File: src/rtl/mesi_l1_ctrl.sv
// Direct-mapped MESI L1 controller: core request FSM, snooping-bus master and
// combinational snoop responder for the shared bus.

package mesi_types_pkg;
    parameter int XLEN           = 32;
    parameter int CACHELINE_SIZE = 64;

    typedef enum logic [1:0] {
        BUS_RD   = 2'd0,
        BUS_RDX  = 2'd1,
        BUS_UPGR = 2'd2,
        BUS_WB   = 2'd3
    } bus_cmd_e;

    typedef enum logic [1:0] {
        ST_I = 2'd0,
        ST_S = 2'd1,
        ST_E = 2'd2,
        ST_M = 2'd3
    } mesi_e;
endpackage

module mesi_l1_ctrl
    import mesi_types_pkg::*;
#(
    parameter int NUM_LINES = 4,
    parameter int ID        = 0
) (
    input  logic                      clk,
    input  logic                      rst,
    input  logic                      cpu_req,
    input  logic                      cpu_we,
    input  logic [XLEN-1:0]           cpu_addr,
    input  logic [CACHELINE_SIZE-1:0] cpu_wdata,
    output logic                      cpu_ready,
    output logic                      cpu_resp,
    output logic [CACHELINE_SIZE-1:0] cpu_rdata,
    output logic                      bus_req,
    input  logic                      bus_gnt,
    output logic [1:0]                bus_cmd,
    output logic [XLEN-1:0]           bus_addr,
    output logic [CACHELINE_SIZE-1:0] bus_wdata,
    input  logic [CACHELINE_SIZE-1:0] bus_rdata,
    input  logic                      bus_done,
    input  logic                      bus_shared,
    input  logic                      snoop_valid,
    input  logic [1:0]                snoop_cmd,
    input  logic [XLEN-1:0]           snoop_addr,
    output logic                      snoop_shared,
    output logic                      snoop_flush,
    output logic [CACHELINE_SIZE-1:0] snoop_data
);
    localparam int IDX  = $clog2(NUM_LINES);
    localparam int TAGW = XLEN - IDX;

    typedef struct packed {
        mesi_e                     st;
        logic [TAGW-1:0]           tag;
        logic [CACHELINE_SIZE-1:0] data;
    } line_t;

    typedef enum logic [1:0] {S_IDLE, S_WB, S_FILL, S_RESP} fsm_e;

    fsm_e  fsm;
    line_t lines [NUM_LINES];
    logic  gnt_seen;

    logic [IDX-1:0]  cidx, sidx;
    logic [TAGW-1:0] ctag, stag;
    line_t           cl, sl;
    logic            cpu_hit, snoop_hit, snoop_on_cpu_line, snoop_kill, victim_lost;
    mesi_e           snoop_next;

    assign cidx = cpu_addr[IDX-1:0];
    assign ctag = cpu_addr[XLEN-1:IDX];
    assign sidx = snoop_addr[IDX-1:0];
    assign stag = snoop_addr[XLEN-1:IDX];
    assign cl   = lines[cidx];
    assign sl   = lines[sidx];

    assign cpu_hit   = (cl.st != ST_I) && (cl.tag == ctag);
    assign snoop_hit = snoop_valid && (sl.st != ST_I) && (sl.tag == stag);

    assign snoop_shared = snoop_hit;
    assign snoop_flush  = snoop_hit && (sl.st == ST_M) &&
                          (snoop_cmd == BUS_RD || snoop_cmd == BUS_RDX);
    assign snoop_data   = snoop_flush ? sl.data : '0;

    always_comb begin
        snoop_next = sl.st;
        case (snoop_cmd)
            BUS_RD:   snoop_next = ST_S;
            BUS_RDX:  snoop_next = ST_I;
            BUS_UPGR: if (sl.st == ST_S) snoop_next = ST_I;
            default:  ;
        endcase
    end

    // Snoop landing on the line the CPU request is working on this cycle.
    assign snoop_on_cpu_line = snoop_hit && (sidx == cidx);
    assign snoop_kill        = snoop_on_cpu_line && (snoop_next == ST_I);
    // A dirty victim that another master downgraded/stole needs no writeback.
    assign victim_lost       = (cl.st != ST_M) ||
                               (snoop_on_cpu_line && snoop_next != ST_M);

    assign cpu_ready = (fsm == S_IDLE) && !rst;

    always_ff @(posedge clk) begin
        if (rst) begin
            fsm       <= S_IDLE;
            cpu_resp  <= 1'b0;
            cpu_rdata <= '0;
            bus_req   <= 1'b0;
            bus_cmd   <= 2'd0;
            bus_addr  <= '0;
            bus_wdata <= '0;
            gnt_seen  <= 1'b0;
            for (int i = 0; i < NUM_LINES; i++) lines[i].st <= ST_I;
        end else begin
            cpu_resp <= 1'b0;
            case (fsm)
                S_IDLE: if (cpu_req) begin
                    if (cpu_hit && !cpu_we) begin
                        cpu_rdata <= cl.data;
                        cpu_resp  <= 1'b1;
                        fsm       <= S_RESP;
                    end else if (cpu_hit && cl.st != ST_S) begin
                        lines[cidx].data <= cpu_wdata;
                        lines[cidx].st   <= ST_M;
                        cpu_rdata        <= '0;
                        cpu_resp         <= 1'b1;
                        fsm              <= S_RESP;
                    end else if (cpu_hit) begin
                        bus_req  <= 1'b1;
                        bus_cmd  <= BUS_UPGR;
                        bus_addr <= cpu_addr;
                        fsm      <= S_FILL;
                    end else if (cl.st == ST_M) begin
                        bus_req   <= 1'b1;
                        bus_cmd   <= BUS_WB;
                        bus_addr  <= {cl.tag, cidx};
                        bus_wdata <= cl.data;
                        fsm       <= S_WB;
                    end else begin
                        bus_req  <= 1'b1;
                        bus_cmd  <= cpu_we ? BUS_RDX : BUS_RD;
                        bus_addr <= cpu_addr;
                        fsm      <= S_FILL;
                    end
                end
                S_WB: begin
                    if (bus_done || (!gnt_seen && !bus_gnt && victim_lost)) begin
                        if (bus_done) lines[cidx].st <= ST_I;
                        bus_req  <= 1'b0;
                        gnt_seen <= 1'b0;
                        bus_cmd  <= cpu_we ? BUS_RDX : BUS_RD;
                        bus_addr <= cpu_addr;
                        fsm      <= S_FILL;
                    end else if (bus_req && bus_gnt) begin
                        gnt_seen <= 1'b1;
                    end
                end
                S_FILL: begin
                    if (bus_done) begin
                        bus_req         <= 1'b0;
                        gnt_seen        <= 1'b0;
                        cpu_resp        <= 1'b1;
                        fsm             <= S_RESP;
                        lines[cidx].tag <= ctag;
                        if (bus_cmd == BUS_RD) begin
                            lines[cidx].data <= bus_rdata;
                            lines[cidx].st   <= bus_shared ? ST_S : ST_E;
                            cpu_rdata        <= bus_rdata;
                        end else begin
                            lines[cidx].data <= cpu_wdata;
                            lines[cidx].st   <= ST_M;
                            cpu_rdata        <= '0;
                        end
                    end else begin
                        bus_req <= 1'b1;
                        if (bus_req && bus_gnt) gnt_seen <= 1'b1;
                        // Lost our S copy before winning the bus: upgrade is no longer enough.
                        if (bus_cmd == BUS_UPGR && !gnt_seen && !bus_gnt &&
                            (!cpu_hit || snoop_kill))
                            bus_cmd <= BUS_RDX;
                    end
                end
                S_RESP: fsm <= S_IDLE;
                default: fsm <= S_IDLE;
            endcase
            // Placed last so a snoop wins over any CPU-side update of the same line.
            if (snoop_hit) lines[sidx].st <= snoop_next;
        end
    end

    a_no_req_idle: assert property (@(posedge clk) disable iff (rst)
        (fsm == S_IDLE || fsm == S_RESP) |-> !bus_req)
        else $error("L1[%0d]: bus_req high outside a bus state", ID);

    // Direct-mapped: a refill may only replace a clean or already-written-back victim.
    a_one_line_per_idx: assert property (@(posedge clk) disable iff (rst)
        (fsm == S_FILL && bus_done && bus_cmd != BUS_UPGR) |-> (cl.st != ST_M || cl.tag == ctag))
        else $error("L1[%0d]: refill over a dirty line at index %0d", ID, cidx);

    a_cmd_stable: assert property (@(posedge clk) disable iff (rst)
        (bus_req && (bus_gnt || gnt_seen) && !bus_done) |=> $stable(bus_cmd))
        else $error("L1[%0d]: bus_cmd changed while granted", ID);

endmodule

File: config.mk
export PLATFORM = ihp-sg13g2
export DESIGN_NAME = mesi_l1_ctrl
export DESIGN_NICKNAME = d
export VERILOG_FILES = /design/src/rtl/mesi_l1_ctrl.sv
export SDC_FILE = /design/constraint.sdc
export NUM_CORES = 1
export LEC_CHECK = 0
export BUFFER_PORTS_ARGS = -buffer_cell sg13g2_buf_1
export CORE_MARGIN = 18
export CORE_UTILIZATION = 49
export DETAILED_ROUTE_END_ITERATION = 6
export PLACE_DENSITY_LB_ADDON = 0.2
export REMOVE_ABC_BUFFERS = 1
export SETUP_SLACK_MARGIN = 0.15
export SYNTH_ARGS = -nofsm -noshare
export SYNTH_HDL_FRONTEND = slang
export SYNTH_SLANG_ARGS = --single-unit
File: constraint.sdc
create_clock -name clk -period 3.7 [get_ports clk]
set_input_delay 0 -clock clk [delete_from_list [all_inputs] [get_ports clk]]
set_output_delay 0 -clock clk [all_outputs]
set_load 0.01 [all_outputs]
# Word level (Yosys, flattened, before mapping)
# Memory sizes are Yosys's and may differ from the RTL's.
# Index checks and enable logic that the tools add are counted.
[classes] add_sub_neg=0 mul=0 div=0 magnitude_cmp=0 eq_ne=23 n_shift=0 n_mux=88 bitwise_logic=8 n_reduce_logical=44
[ops] op="$mux 64" n=8
[ops] op="$mux 32" n=6
[ops] op="$mux 96" n=2
[ops] op="$reduce_or 96->1" n=2
[ops] op="$pmux 64 s2" n=1
[ops] op="$pmux 32 s2" n=1
[ops] op="$eq 30x30->1" n=2
[ops] op="$mux 2" n=23
[ops] op="$mux 1" n=40
[ops] op="$ne 2x2->1 const B" n=9
[ops] op="$logic_and 1x1->1" n=17
[ops] op="$eq 2x2->1 const B" n=6
[ops] op="$pmux 2 s3" n=2
[ops] op="$reduce_and 5->1" n=2
[ops] op="$reduce_bool 2->1" n=5
[ops] op="$logic_not 2->1" n=4
[ops] op="$pmux 2 s4" n=1
[ops] op="$reduce_and 7->1" n=1
[ops] op="$eq 2x1->1 const B" n=3
[ops] op="$reduce_and 6->1" n=1
[ops] op="$logic_not 1->1" n=5
[ops] op="$or 1x1->1" n=5
[ops] op="$logic_or 1x1->1" n=4
[ops] op="$pmux 1 s2" n=2
[ops] op="other kinds (9)" n=11
[totals] reg_bits=167 latch_bits=0 mem_bits_rw=384 mem_bits_ro=0 inputBits=202 out_inout_bits=231 n_memories=1
[mem_list] memory="lines" depth=4 word_bits=96 read_ports=2 rd_clocked_by_memory_dff=0 wr=4 line="65" rtl="line_t lines [NUM_LINES];"

# Longest topological paths before layout
# Gate-level depths: netlist (run 1).
# An unclocked memory read counts as a cell.
[depth] ltp_word=18 depth_mapped=14

# Worst setup path before layout (run 1)
# Ideal clock, no wire load.
[synth_timing] kind="register -> register" start="memory lines[3][85] (netlist bit)" end="memory lines[3][10] (netlist bit)" setup_ns=0.118 arrival_time_ns=1.677 required_ns=3.582 slack_ns=1.906 path_stages_with_launch=13 path_buffers=4 path_cell_list="dfrbpq_1 -> mux4_1 -> xor2_1 -> or4_1 -> nor4_2 -> and4_1 -> buf_8 -> a21o_2 -> buf_8 -> nand3_1 -> buf_8 -> buf_16 -> mux2_1"
[synth_rtl] element="start, declared" line="65"

# Worst setup path in the final report (run 1)
[layout_timing] start="input port snoop_addr[0]" end="output port snoop_data[14]"
[layout_between] elab_chain_len=7
[layout_lines] element="start, declared" line="48" rtl="input logic [XLEN-1:0] snoop_addr,"
[layout_lines] element="$mem_v2 4x96 (*)"
[layout_lines] element="parallel branches: the longest is 5 deep, another holds $eq 30x30->1"
[layout_lines] element="$mux 64 (*)" line="87" rtl="assign snoop_data = snoop_flush ? sl.data : '0;"
[layout_lines] element="end, declared" line="51" rtl="output logic [CACHELINE_SIZE-1:0] snoop_data"
# Mark *: on every way between the ends.

==> results of run 1 <==
[layer usage]
layer / routed length (um) / global-route usage, % / part of all wire (%)
Metal2: 67510 / 29.01 / 52
Metal3: 58790 / 19.84 / 45
Metal4: 3681 / 0.4220 / 2.8
Metal5: 131 / 0 / 0.10
[how the worst max path moves through the flow]
| stage | depth (start not counted) | slack, ns | end |
|---|---|---|---|
| after floorplan | 5 | -1.76 | lines[3][0] |
| after global placement | 14 | 0.57 | lines[3][38] |
| after detailed placement | 14 | 0.45 | lines[3][32] |
| after CTS | 15 | 0.69 | snoop_data[14] |
| after global routing | 12 | 0.48 | snoop_data[14] |
| final | 16 | 0.64 | snoop_data[14] |
[layout make-up]
class                      instances  area, um2  share of cell area [%]
timing repair buffer             892       7980                   11.78
tie                              551       3999                   5.903
clock buffer                      97       4400                   6.495
clock inverter                     1      5.443                0.008035
sequential                       551      26990                   39.85
multi-input combinational       1651      24250                   35.80
inverter                          21      116.1                  0.1714
[cells in the final DEF, fill, tap and decap left out, drive strengths merged, types with 4 or more instances in the layout]
cell         synthesis  final
and2                19     19
a22oi               67     67
xor2                 4      4
nor3                17     17
mux4               189    189
nor2b              104    104
or2                  4      4
nor2                95     95
buf                230    842
mux2               366    366
nor4                 8      8
nand3               17     17
nand2b              63     63
dfrbpq             551    551
nand4               31     31
o21ai              141    141
a21oi              102    102
a221oi              70     70
inv                 21     22
xnor2               57     57
dlygate4sd3          0    147
nand2              284    284
tiehi                1    551
[worst reg2reg max path, stage delays in order (launching register included)]
cell and delay (ns):
sg13g2_dfrbpq_1 0.19, sg13g2_mux4_1 0.22, sg13g2_xnor2_1 0.12, sg13g2_nand4_1 0.20, sg13g2_nor4_2 0.25, sg13g2_and4_1 0.31
sg13g2_a21o_2 0.17, sg13g2_buf_1 0.15, sg13g2_nand3_1 0.34, sg13g2_buf_2 0.26, sg13g2_buf_1 0.19, sg13g2_mux2_1 0.17
[power by group]
| group | internal (uW) | switching (uW) |
|---|---|---|
| Combinational | 1170 | 821 |
| Clock | 3800 | 1880 |
| Sequential | 9210 | 410 |
| Total | 14200 | 3110 |
[cell families after synthesis]
logic type,count (synthesis),synth area share [%]
multiplexers,555,25.41
XOR/XNOR,61,1.626
other,1,0.01332
AND/OR/NAND/NOR,652,10.16
AO/OA/AOI/OAI,383,7.320
flip-flops,551,49.56
buffers and inverters,251,5.913
[per-stage QoR]
stage	total power, uW	TNS, ns	utilization [%]	setup slack [ns]	instances
after CTS	17300	0	61.45	0.6909	3738
after global placement	11470	0	55.63	0.5651	3519
final	17300	0	61.84	0.6394	3764
after global routing	17760	0	61.84	0.4836	3764
after floorplan	10870	-449.38	-	-1.758	2774
after detailed placement	11550	0	55.63	0.4519	3519
[sequential cells by signal, summed over array words and instances (netlist names)]
register / count
lines: 384
bus_wdata: 64
cpu_rdata: 64
bus_addr: 32
bus_cmd: 2
fsm: 2
bus_req: 1
cpu_resp: 1
gnt_seen: 1
[cells in the mapped netlist]
library cell       n  share of area (%)
sg13g2_nor3_2      1              0.030
sg13g2_nor2_2      1              0.020
sg13g2_a21oi_1   102                1.7
sg13g2_inv_1      20               0.20
sg13g2_o21ai_1   141                2.3
sg13g2_buf_8      41                1.8
sg13g2_buf_1     124                1.7
sg13g2_nor2_1     94                1.3
sg13g2_and4_1      3              0.080
sg13g2_and2_1     19               0.32
sg13g2_inv_2       1              0.013
sg13g2_tiehi       1              0.013
sg13g2_a21o_2      1              0.027
sg13g2_or3_1       2              0.047
sg13g2_a21o_1      2              0.047
sg13g2_xor2_1      4               0.11
sg13g2_nand2_2    28               0.56
sg13g2_nand2_1   256                3.4
sg13g2_or2_1       4              0.067
sg13g2_buf_4      19               0.51
sg13g2_nor4_1      1              0.020
sg13g2_nor4_2      7               0.28
sg13g2_xnor2_1    57                1.5
sg13g2_nand3b_1    2              0.047
sg13g2_a221oi_1   70                1.9
sg13g2_nor3_1     16               0.27
sg13g2_dfrbpq_1  551                 50
sg13g2_buf_2      31               0.52
sg13g2_nand3_1    17               0.28
sg13g2_a22oi_1    67                1.3
sg13g2_buf_16     15                1.2
sg13g2_nand2b_1   63                1.0
sg13g2_nand4_1    31               0.62
sg13g2_nor2b_1   104                1.7
sg13g2_mux4_1    189                 13
sg13g2_or4_1       3              0.080
sg13g2_mux2_1    366                 12
==> results.txt, run 1 <==
most prevalent standard cell on the critical path -> sg13g2_buf_1
routability-driven placement congestion ratio -> 0.5499
post-layout instance area -> 67740 um2
port bufs -> 432
vertical extent of the die -> 369.4 um
global-route usage over all layers -> 12.09%
achievable frequency -> 326.7 MHz
maximum count of clock buffers along a single path -> 3
r2r startpoint -> lines[2][83]
sink count of the clock tree -> 551
path category of the worst min-delay check -> in -> reg
total congestion overflow after global routing -> 0
Power Dens Cells -> 255.3 nW/um2
R2R Setup Slk -> 1.00 ns
distinct cell type count of the synthesized netlist -> 37
clock buffers created by TritonCTS -> 86
Final Cycle Share -> 82.72%
total of fill cells in the finished design -> 5270
Pleak -> 3.095 uW
number of H-tree levels -> 4
number of cells on the worst reg-to-reg path -> 11
clock insertion delay at the later pin of the skew report -> 0.35 ns
Post-layout nets -> 3956
number of DRC markers in iteration 0 -> 1196
first-pass GRT wire length -> 191400 um
first drt pass iteration count -> 5
crit path max fanout -> 8
number of global-route vias before repair -> 24230
max-slew violation count -> 0
post-CTS setup-driven buffer insertion count -> 0
routed length per instance -> 34.57 um
number of resized instances in the post-cts repair step -> 0
Area after DPL -> 60940 um2
post-synthesis instance total -> 2454
HPWL Detailed -> 103100 um
clock tree from TritonCTS -> done
delay of the slowest cell on the worst path -> 0.31 ns
area of the die -> 136500 um2
Final Hold Viols -> 0
maximum number of pins on one net before global-route repair -> 17
critical path's slowest cell -> sg13g2_buf_1
Avg Cell Area, Syn -> 22.20 um2
share of final-layout standard cells stronger than drive strength 1 -> 4.649%
well-tap cell count -> 0
sequential fraction of the synthesis area -> 49.56%
Clock Skews -> 0.02976 ns
routed via count divided by cell count -> 6.171
Die X-Extent -> 369.4 um
CP Buf/Inv Count -> 9
data arrival at the endpoint of the critical path -> 3.06 ns
CTS hold repair buffers -> 121
Critical Path End Type -> primary output
result of the run -> finished with violations
Hold Worst Slack -> 0.06267 ns
cell at the root of the clock tree -> sg13g2_buf_16
required time worst endpoint -> 3.70 ns
I/O pin total -> 433
core box area -> 109600 um2
Worst-Margin Slew -> 0.5069 ns
crit-path leading delay family -> buffers and inverters
peak supply drop -> 0.007262 V
clock transition at the registers of the reported paths -> 0.03 ns
capture endpoint of the worst hold path -> fsm[1]
remaining routing DRC violations -> 0
number of flip-flops and latches in the synthesized netlist -> 551
source of the worst hold timing path -> cpu_req
relative slew slack -> 79.78%
number of core rows -> 87
total number of vias -> 23230
RSZ-0062 raised after global routing -> false
origin of the worst setup path -> snoop_addr[0]
launching element type of the critical path -> primary input
area grow syn2layout -> 24.37%
max-capacitance violation count -> 0
failing checks -> max-fanout violations
number of max-fanout violations in the final report -> 1
wire length after detailed routing -> 130100 um
Cell Chain, Critical Path -> buf_1 -> buf_2 -> buf_1 -> buf_1 -> mux4_1 -> o21ai_1 -> nand2b_1 -> nor3_2 -> nand3_1 -> inv_1 -> nand4_1 -> buf_2 -> buf_1 -> buf_1 -> nor2b_1 -> buf_1
cell area after synthesis -> 54470 um2
synth warn -> 1
antenna violations before repair -> 2
Min Clock Period, post-route -> 3.061 ns
Initial Util -> 49.72%
type of the setup path with the least slack -> in -> out
WHS Path Cells -> 5
remaining number of nets flagged by the antenna check after routing -> 0
antenna diode count -> 0
endpoints failing setup -> 0
reg-to-reg critical path endpoint -> lines[3][32]
Power figures use the tool's default switching activity.
==> inputs of run 2 (changes only) <==
- clock period: 3.7 -> 3.12 ns (I/O delays scaled with it)
==> run 2 against run 1 <==
Worst setup slack worse by 0.27 ns. Power rose by 19%. Count of clock-buffer cells in the layout unchanged. Critical endpoint is now snoop_data[42]. Hold slack got worse by 0.012 ns. The run still ends with max-fanout violations unresolved. Global-route usage about the same. Sequential power up 19%. Design area about the same. Final cell count hardly changed. Combinational power increased by 19%. Highest routed layer unchanged.
==> results.txt, run 2 (synthesis results as in run 1) <==
result of the run -> finished with violations
failing checks -> max-fanout violations
area grow syn2layout -> 24.30% (about the same)
sink count of the clock tree -> 551 (unchanged)
number of core rows -> 87 (unchanged)
number of resized instances in the post-cts repair step -> 0 (unchanged)
Worst-Margin Slew -> 0.5253 ns (+0.01841 ns)
total congestion overflow after global routing -> 0 (unchanged)
data arrival at the endpoint of the critical path -> 2.75 ns (-0.31 ns)
source of the worst hold timing path -> cpu_wdata[40]
clock tree from TritonCTS -> done
commonest non-fill, non-tap cells in the layout -> sg13g2_buf_1, sg13g2_dfrbpq_1, sg13g2_tiehi
total number of vias -> 23130 (-0.43%)
maximum number of pins on one net before global-route repair -> 17 (unchanged)
Area after DPL -> 61150 um2 (+0.35%)
R2R Setup Slk -> 0.66 ns (-0.34 ns)
global-route usage over all layers -> 12.06% (-0.034 points)
antenna diode count -> 0 (unchanged)
remaining number of nets flagged by the antenna check after routing -> 0 (unchanged)
number of DRC markers in iteration 0 -> 1316 (+10%)
max-slew violation count -> 0 (unchanged)
max-capacitance violation count -> 0 (unchanged)
total instance count after detailed placement -> 3532 (+0.37%)
number of max-fanout violations in the final report -> 1 (unchanged)
Critical Path End Type -> primary output
number of cells on the worst reg-to-reg path -> 11 (unchanged)
routability-driven placement congestion ratio -> 0.5468 (-0.56%)
Clock Skews -> 0.01905 ns (-0.01071 ns)
achievable frequency -> 363.4 MHz
Final Hold Viols -> 0 (unchanged)
Die X-Extent -> 369.4 um (unchanged)
cell at the root of the clock tree -> sg13g2_buf_16
Pleak -> 3.086 uW (-0.29%)
crit path max fanout -> 8 (unchanged)
amount of wire on Metal4 after detailed routing -> 3485 um (-5.3%)
first-pass GRT wire length -> 190700 um (-0.36%)
clock insertion delay at the later pin of the skew report -> 0.35 ns (about the same)
number of H-tree levels -> 4 (unchanged)
clock transition at the registers of the reported paths -> 0.02 ns (about the same)
Final Cycle Share -> 88.20%
routed length per instance -> 34.55 um (about the same)
Min Clock Period, post-route -> 2.752 ns
core box area -> 109600 um2 (unchanged)
capture endpoint of the worst hold path -> lines[3][40]
path category of the worst min-delay check -> in -> reg
RSZ-0062 raised after global routing -> false
port bufs -> 432 (unchanged)
maximum count of clock buffers along a single path -> 3 (unchanged)
vertical extent of the die -> 369.4 um (unchanged)
antenna violations before repair -> 1 (-1)
clock buffers created by TritonCTS -> 86 (unchanged)
r2r startpoint -> lines[2][83]
DR WL Metal3 -> 59370 um (+0.99%)
launching element type of the critical path -> primary input
peak supply drop -> 0.01358 V (+87%)
Worst Setup Slack, final -> 0.3682 ns (-0.2712 ns)
pre-CTS WS -> 0.2138 ns (-0.2381 ns)
HPWL Detailed -> 102600 um (-0.47%)
Top Registers -> lines: 384 flops, bus_wdata: 64 flops, cpu_rdata: 64 flops
Initial Util -> 49.72% (unchanged)
total routed wire length on the Metal2 layer -> 67110 um (-0.60%)
critical path's slowest cell -> sg13g2_buf_1
largest register by flop count -> lines
type of the setup path with the least slack -> in -> out
WHS Path Cells -> 3 (-2)
routed via count divided by cell count -> 6.148 (-0.37%)
total power of the final layout -> 20510 uW (+19%)
relative slew slack -> 79.05% (-0.73 points)
share of final-layout standard cells stronger than drive strength 1 -> 5.157% (+0.51 points)
I/O pin total -> 433 (unchanged)
required time worst endpoint -> 3.12 ns (-0.58 ns)
number of global-route vias before repair -> 24240 (+0.045%)
delay of the slowest cell on the worst path -> 0.35 ns (+0.04 ns)
wire length after detailed routing -> 130000 um (about the same)
area of the die -> 136500 um2 (unchanged)
reg-to-reg critical path endpoint -> lines[3][92]
Cell Chain, Critical Path -> buf_1 -> buf_2 -> mux4_1 -> xnor2_1 -> nand4_1 -> nor4_2 -> nand3_1 -> inv_1 -> nand4_1 -> buf_4 -> buf_1 -> nor2b_1 -> buf_1
most prevalent standard cell on the critical path -> sg13g2_buf_1
first drt pass iteration count -> 5 (unchanged)
post-CTS setup-driven buffer insertion count -> 0 (unchanged)
number of flip-flops under the largest register name -> 384 (unchanged)
Power Dens Cells -> 302.9 nW/um2 (+19%)
commonest non-fill, non-tap cell in the layout -> sg13g2_buf_1
well-tap cell count -> 0 (unchanged)
remaining routing DRC violations -> 0 (unchanged)
post-layout instance area -> 67710 um2 (about the same)
endpoints failing setup -> 0 (unchanged)
final std cells w/o fill -> 3762 (-0.053%)
Post-layout nets -> 3954 (-0.051%)
-- run 2: changes by cell type in the layout (fill, tap and decap cells not counted), sizes merged --
cell	delta
buf	+13
dlygate4sd3	-15
-- run 2: metrics by stage --
| step | setup TNS, ns | util, % | hold WS (ns) |
|---|---|---|---|
| global placement | 0 | 55.82 | 0.2374 |
| floorplan | -608.82 | - | 0.03595 |
| global route | 0 | 61.81 | 0.001885 |
| detailed placement | 0 | 55.82 | 0.2457 |
| CTS | 0 | 61.70 | 0.0009428 |
| finish | 0 | 61.81 | 0.05095 |
-- run 2: critical path: cells and delay by family --
kind          cells  cell delay (ns)
simple gates      5             1.10
xor+xnor          1             0.13
mux               1             0.28
buf+inv           6             1.23
-- run 2: worst max path at each step --
stage	start	end	slack, ns	cells after the start
after global routing	snoop_addr[1]	snoop_data[42]	0.15	13
after CTS	snoop_addr[1]	snoop_data[42]	0.39	13
final	snoop_addr[0]	snoop_data[42]	0.37	13
after detailed placement	cpu_addr[1]	cpu_rdata[6]	0.21	13
after floorplan	fsm[0]	lines[3][0]	-2.34	5
after global placement	cpu_addr[1]	cpu_rdata[6]	0.30	13
-- run 2: cell type report --
cell class	count	area (um2)
Multi-Input combinational cell	1651	24250
Timing Repair Buffer	890	7945
Sequential cell	551	26990
Clock inverter	1	5.443
Clock buffer	97	4400
Inverter	21	116.1
Fill cell	5283	41840
Tie cell	551	3999
-- run 2: what timing repair did --
item                                    in CTS  in global routing
hold buffers                               125                  7
endpoints found under the setup margin       0                  0
hold endpoints to repair                   301                 20
-- run 2: power breakdown --
group	total, uW	internal [uW]	switching (uW)
clock network	6750	4510	2230
registers	11400	10900	477
logic	2360	1390	977
-- run 2: routing by layer --
layer   share of wire [%]  up-vias  global-route usage, %
Metal1                  -    11660                      -
Metal2                 52    10970                  28.82
Metal3                 46      500                  19.94
Metal4                2.7        2                 0.3419
Metal5              0.016        -                      0
==> inputs of run 3 (changes only) <==
- ABC_AREA: unset -> 1
- GPL_TIMING_DRIVEN: unset -> 0
==> run 3 against run 2 <==
The flow still finishes with violations (max-fanout violations). Worst setup slack got worse by 0.19 ns. Wire length rose by 28%. Flip-flop and latch count unchanged. Final cell count grew 41%. Largest cell class unchanged.
==> results.txt, run 3 <==
delay of the slowest cell on the worst path -> 0.20 ns (-0.15 ns)
remaining number of nets flagged by the antenna check after routing -> 0 (unchanged)
number of H-tree levels -> 4 (unchanged)
share of final-layout standard cells stronger than drive strength 1 -> 6.357% (+1.2 points)
Power Internal -> 16400 uW (-2.5%)
synth warn -> 1 (unchanged)
clock insertion delay at the later pin of the skew report -> 0.35 ns (about the same)
Final Hold Viols -> 0 (unchanged)
data arrival at the endpoint of the critical path -> 3.17 ns (+0.42 ns)
clock buffers created by TritonCTS -> 86 (unchanged)
area grow syn2layout -> 26.90%
clock transition at the registers of the reported paths -> 0.03 ns (about the same)
fraction of synthesized cell area taken by the top area cell type -> 47.72% (-1.8 points)
critical path's slowest cell -> sg13g2_nand4_1
failing checks -> max-fanout violations
number of flip-flops under the largest register name -> 384 (unchanged)
distinct cell type count of the synthesized netlist -> 32 (-14%)
r2r startpoint -> lines[2][89]
first-pass GRT wire length -> 240800 um (+26%)
remaining routing DRC violations -> 0 (unchanged)
result of the run -> finished with violations
Worst-Margin Slew -> 0.4520 ns (-0.07333 ns)
well-tap cell count -> 0 (unchanged)
origin of the worst setup path -> cpu_addr[0]
number of flip-flops and latches in the synthesized netlist -> 551 (unchanged)
Clock Skews -> 0.01252 ns (-0.006536 ns)
cell at the root of the clock tree -> sg13g2_buf_16
Sequential Power Share -> 53.1% (-2.5 points)
area of the die -> 141200 um2 (+3.5%)
number of cells on the worst reg-to-reg path -> 28 (+17)
Die X-Extent -> 375.8 um (+1.7%)
path category of the worst min-delay check -> in -> reg
RSZ-0062 raised after global routing -> true
biggest area contributors in the synthesized netlist -> sg13g2_dfrbpq_1, sg13g2_nand2_1, sg13g2_o21ai_1, sg13g2_a21oi_1, sg13g2_a21o_1
endpoints failing setup -> 0 (unchanged)
Min Clock Period, post-route -> 2.942 ns (+0.1898 ns)
clock tree from TritonCTS -> done
highest routed metal layer -> Metal5
maximum count of clock buffers along a single path -> 3 (unchanged)
cell types with the highest counts after synthesis -> sg13g2_nand2_1, sg13g2_o21ai_1, sg13g2_dfrbpq_1
post-synthesis instance total -> 3874 (+58%)
dominant cell type by area after synthesis -> sg13g2_dfrbpq_1
Initial Util -> 49.55% (-0.17 points)
launching element type of the critical path -> primary input
wire length after detailed routing -> 166800 um (+28%)
routed via count divided by cell count -> 6.110 (-0.62%)
DR WL Metal3 -> 75630 um (+27%)
total of fill cells in the finished design -> 6026 (+14%)
Critical Path End Type -> register
Sw Share -> 21.94% (+4.0 points)
number of DRC markers in iteration 0 -> 2236 (+70%)
relative slew slack -> 81.97% (+2.9 points)
total power of the final layout -> 21020 uW (+2.5%)
Pleak -> 3.043 uW (-1.4%)
achievable frequency -> 340.0 MHz (-6.5%)
reg-to-reg critical path endpoint -> lines[3][94]
part of the power in combinational logic -> 14.6% (+3.1 points)
core box area -> 114200 um2 (+4.2%)
sink count of the clock tree -> 551 (unchanged)
Post-layout nets -> 5493 (+39%)
power dissipated by switching net loads -> 4610 uW (+25%)
number of max-fanout violations in the final report -> 1 (unchanged)
final sum of negative setup slack -> 0 ns (unchanged)
commonest non-fill, non-tap cell in the layout -> sg13g2_nand2_1
required time worst endpoint -> 3.35 ns (+0.23 ns)
antenna diode count -> 0 (unchanged)
amount of wire on Metal4 after detailed routing -> 11910 um (+240%)
Top Registers -> lines: 384 flops, bus_wdata: 64 flops, cpu_rdata: 64 flops
total congestion overflow after global routing -> 0 (unchanged)
I/O pin total -> 433 (unchanged)
total routed wire length on the Metal2 layer -> 79080 um (+18%)
Avg Cell Area, Syn -> 14.60 um2 (-34%)
port bufs -> 432 (unchanged)
sequential fraction of the synthesis area -> 47.72% (-1.8 points)
HPWL Detailed -> 128000 um (+25%)
max-capacitance violation count -> 0 (unchanged)
share of total power in the clock network -> 32.3% (-0.6 points)
antenna violations before repair -> 1 (unchanged)
timing endpoint of the critical path -> lines[3][94]
routed length per instance -> 31.46 um (-8.9%)
Final Cycle Share -> 94.28% (+6.1 points)
global-route usage over all layers -> 14.86% (+2.8 points)
commonest non-fill, non-tap cells in the layout -> sg13g2_nand2_1, sg13g2_buf_1, sg13g2_o21ai_1
maximum number of pins on one net before global-route repair -> 17 (unchanged)
Post-synth top flop -> sg13g2_dfrbpq_1
type of the setup path with the least slack -> in -> reg
routability-driven placement congestion ratio -> 0.5610 (+2.6%)
number of core rows -> 89 (+2.3%)
R2R Setup Slk -> 0.31 ns (-0.35 ns)
Power Dens Cells -> 292.7 nW/um2 (-3.3%)
cell area after synthesis -> 56570 um2 (+3.9%)
first drt pass iteration count -> 5 (unchanged)
vertical extent of the die -> 375.8 um (+1.7%)
number of global-route vias before repair -> 31100 (+28%)
total number of vias -> 32390 (+40%)
max-slew violation count -> 0 (unchanged)
largest register by flop count -> lines
peak supply drop -> 0.009122 V (-33%)
crit path max fanout -> 8 (unchanged)
top-count cell post-synth -> sg13g2_nand2_1
==> run 3: how the worst min path moves through the flow <==
stage / startpoint / to / cells after the start
after detailed placement: cpu_resp / cpu_resp / 1
after global placement: cpu_resp / cpu_resp / 1
after CTS: cpu_wdata[0] / lines[0][0] / 5
final: cpu_wdata[0] / lines[0][0] / 5
after floorplan: rst / cpu_ready / 1
after global routing: cpu_wdata[46] / lines[2][46] / 5
==> run 3: area by class of cell <==
type	count	area, um2	area share (%)
timing repair buffer	1108	10680	14.88
clock buffer	97	4400	6.129
sequential	551	26990	37.60
inverter	159	916.3	1.276
tie	551	3999	5.570
clock inverter	1	5.443	0.007582
multi-input combinational	2834	24800	34.54
==> run 3: through the flow <==
stage | utilization (%) | hold slack [ns] | cell area, um2 | std cells | worst slack, ns
2_1_floorplan | - | 0.03763 | 56620 | 4095 | -2.492
3_3_place_gp | 52.34 | 0.2364 | 59750 | 4527 | -13.15
3_5_place_dp | 55.36 | 0.2345 | 63200 | 5002 | -2.941
4_1_cts | 62.31 | 0.001900 | 71130 | 5287 | 0.1508
5_1_grt | 62.88 | 0.01854 | 71790 | 5301 | 0.07928
6_report | 62.88 | 0.05071 | 71790 | 5301 | 0.1784
==> run 3: power by group through the flow <==
stage	sequential [uW]	clock, uW	combinational (uW)
3_5_place_dp	11200	0	2680
6_report	11200	6800	3070
4_1_cts	11100	6800	2940
2_1_floorplan	11200	0	1550
3_3_place_gp	11200	0	2670
5_1_grt	11200	7050	3380
==> run 3: cells by family (layout without fill, tap and decap cells) <==
logic type | Yosys count | after routing | synth area share (%)
buffers and inverters | 488 | 1365 | 8.596
XOR/XNOR | 40 | 40 | 1.026
AND/OR/NAND/NOR | 1474 | 1474 | 20.23
AO/OA/AOI/OAI | 1320 | 1320 | 22.41
other | 1 | 551 | 0.01283
flip-flops | 551 | 551 | 47.72
==> run 3: timing repair <==
item                                    4_1_cts  5_1_grt
pin swaps                                    11       21
hold endpoints to repair                    444        1
gates cloned                                  0        0
endpoints found under the setup margin      616      502
setup buffers                                26       14
gates resized for setup                     182       90
hold buffers                                163        1
==> run 3: metal layers <==
metal	GRT usage (%)	vias to the layer above
Metal5	0	-
Metal4	0.6495	14
Metal3	24.25	1477
Metal2	35.69	15130
Metal1	-	15770
==> run 3: critical path: cells and delay by family <==
family / cells / cell delay, ns
buffers and inverters: 20 / 1.74
AND/OR/NAND/NOR: 14 / 1.16
XOR/XNOR: 1 / 0.16
AO/OA/AOI/OAI: 1 / 0.08
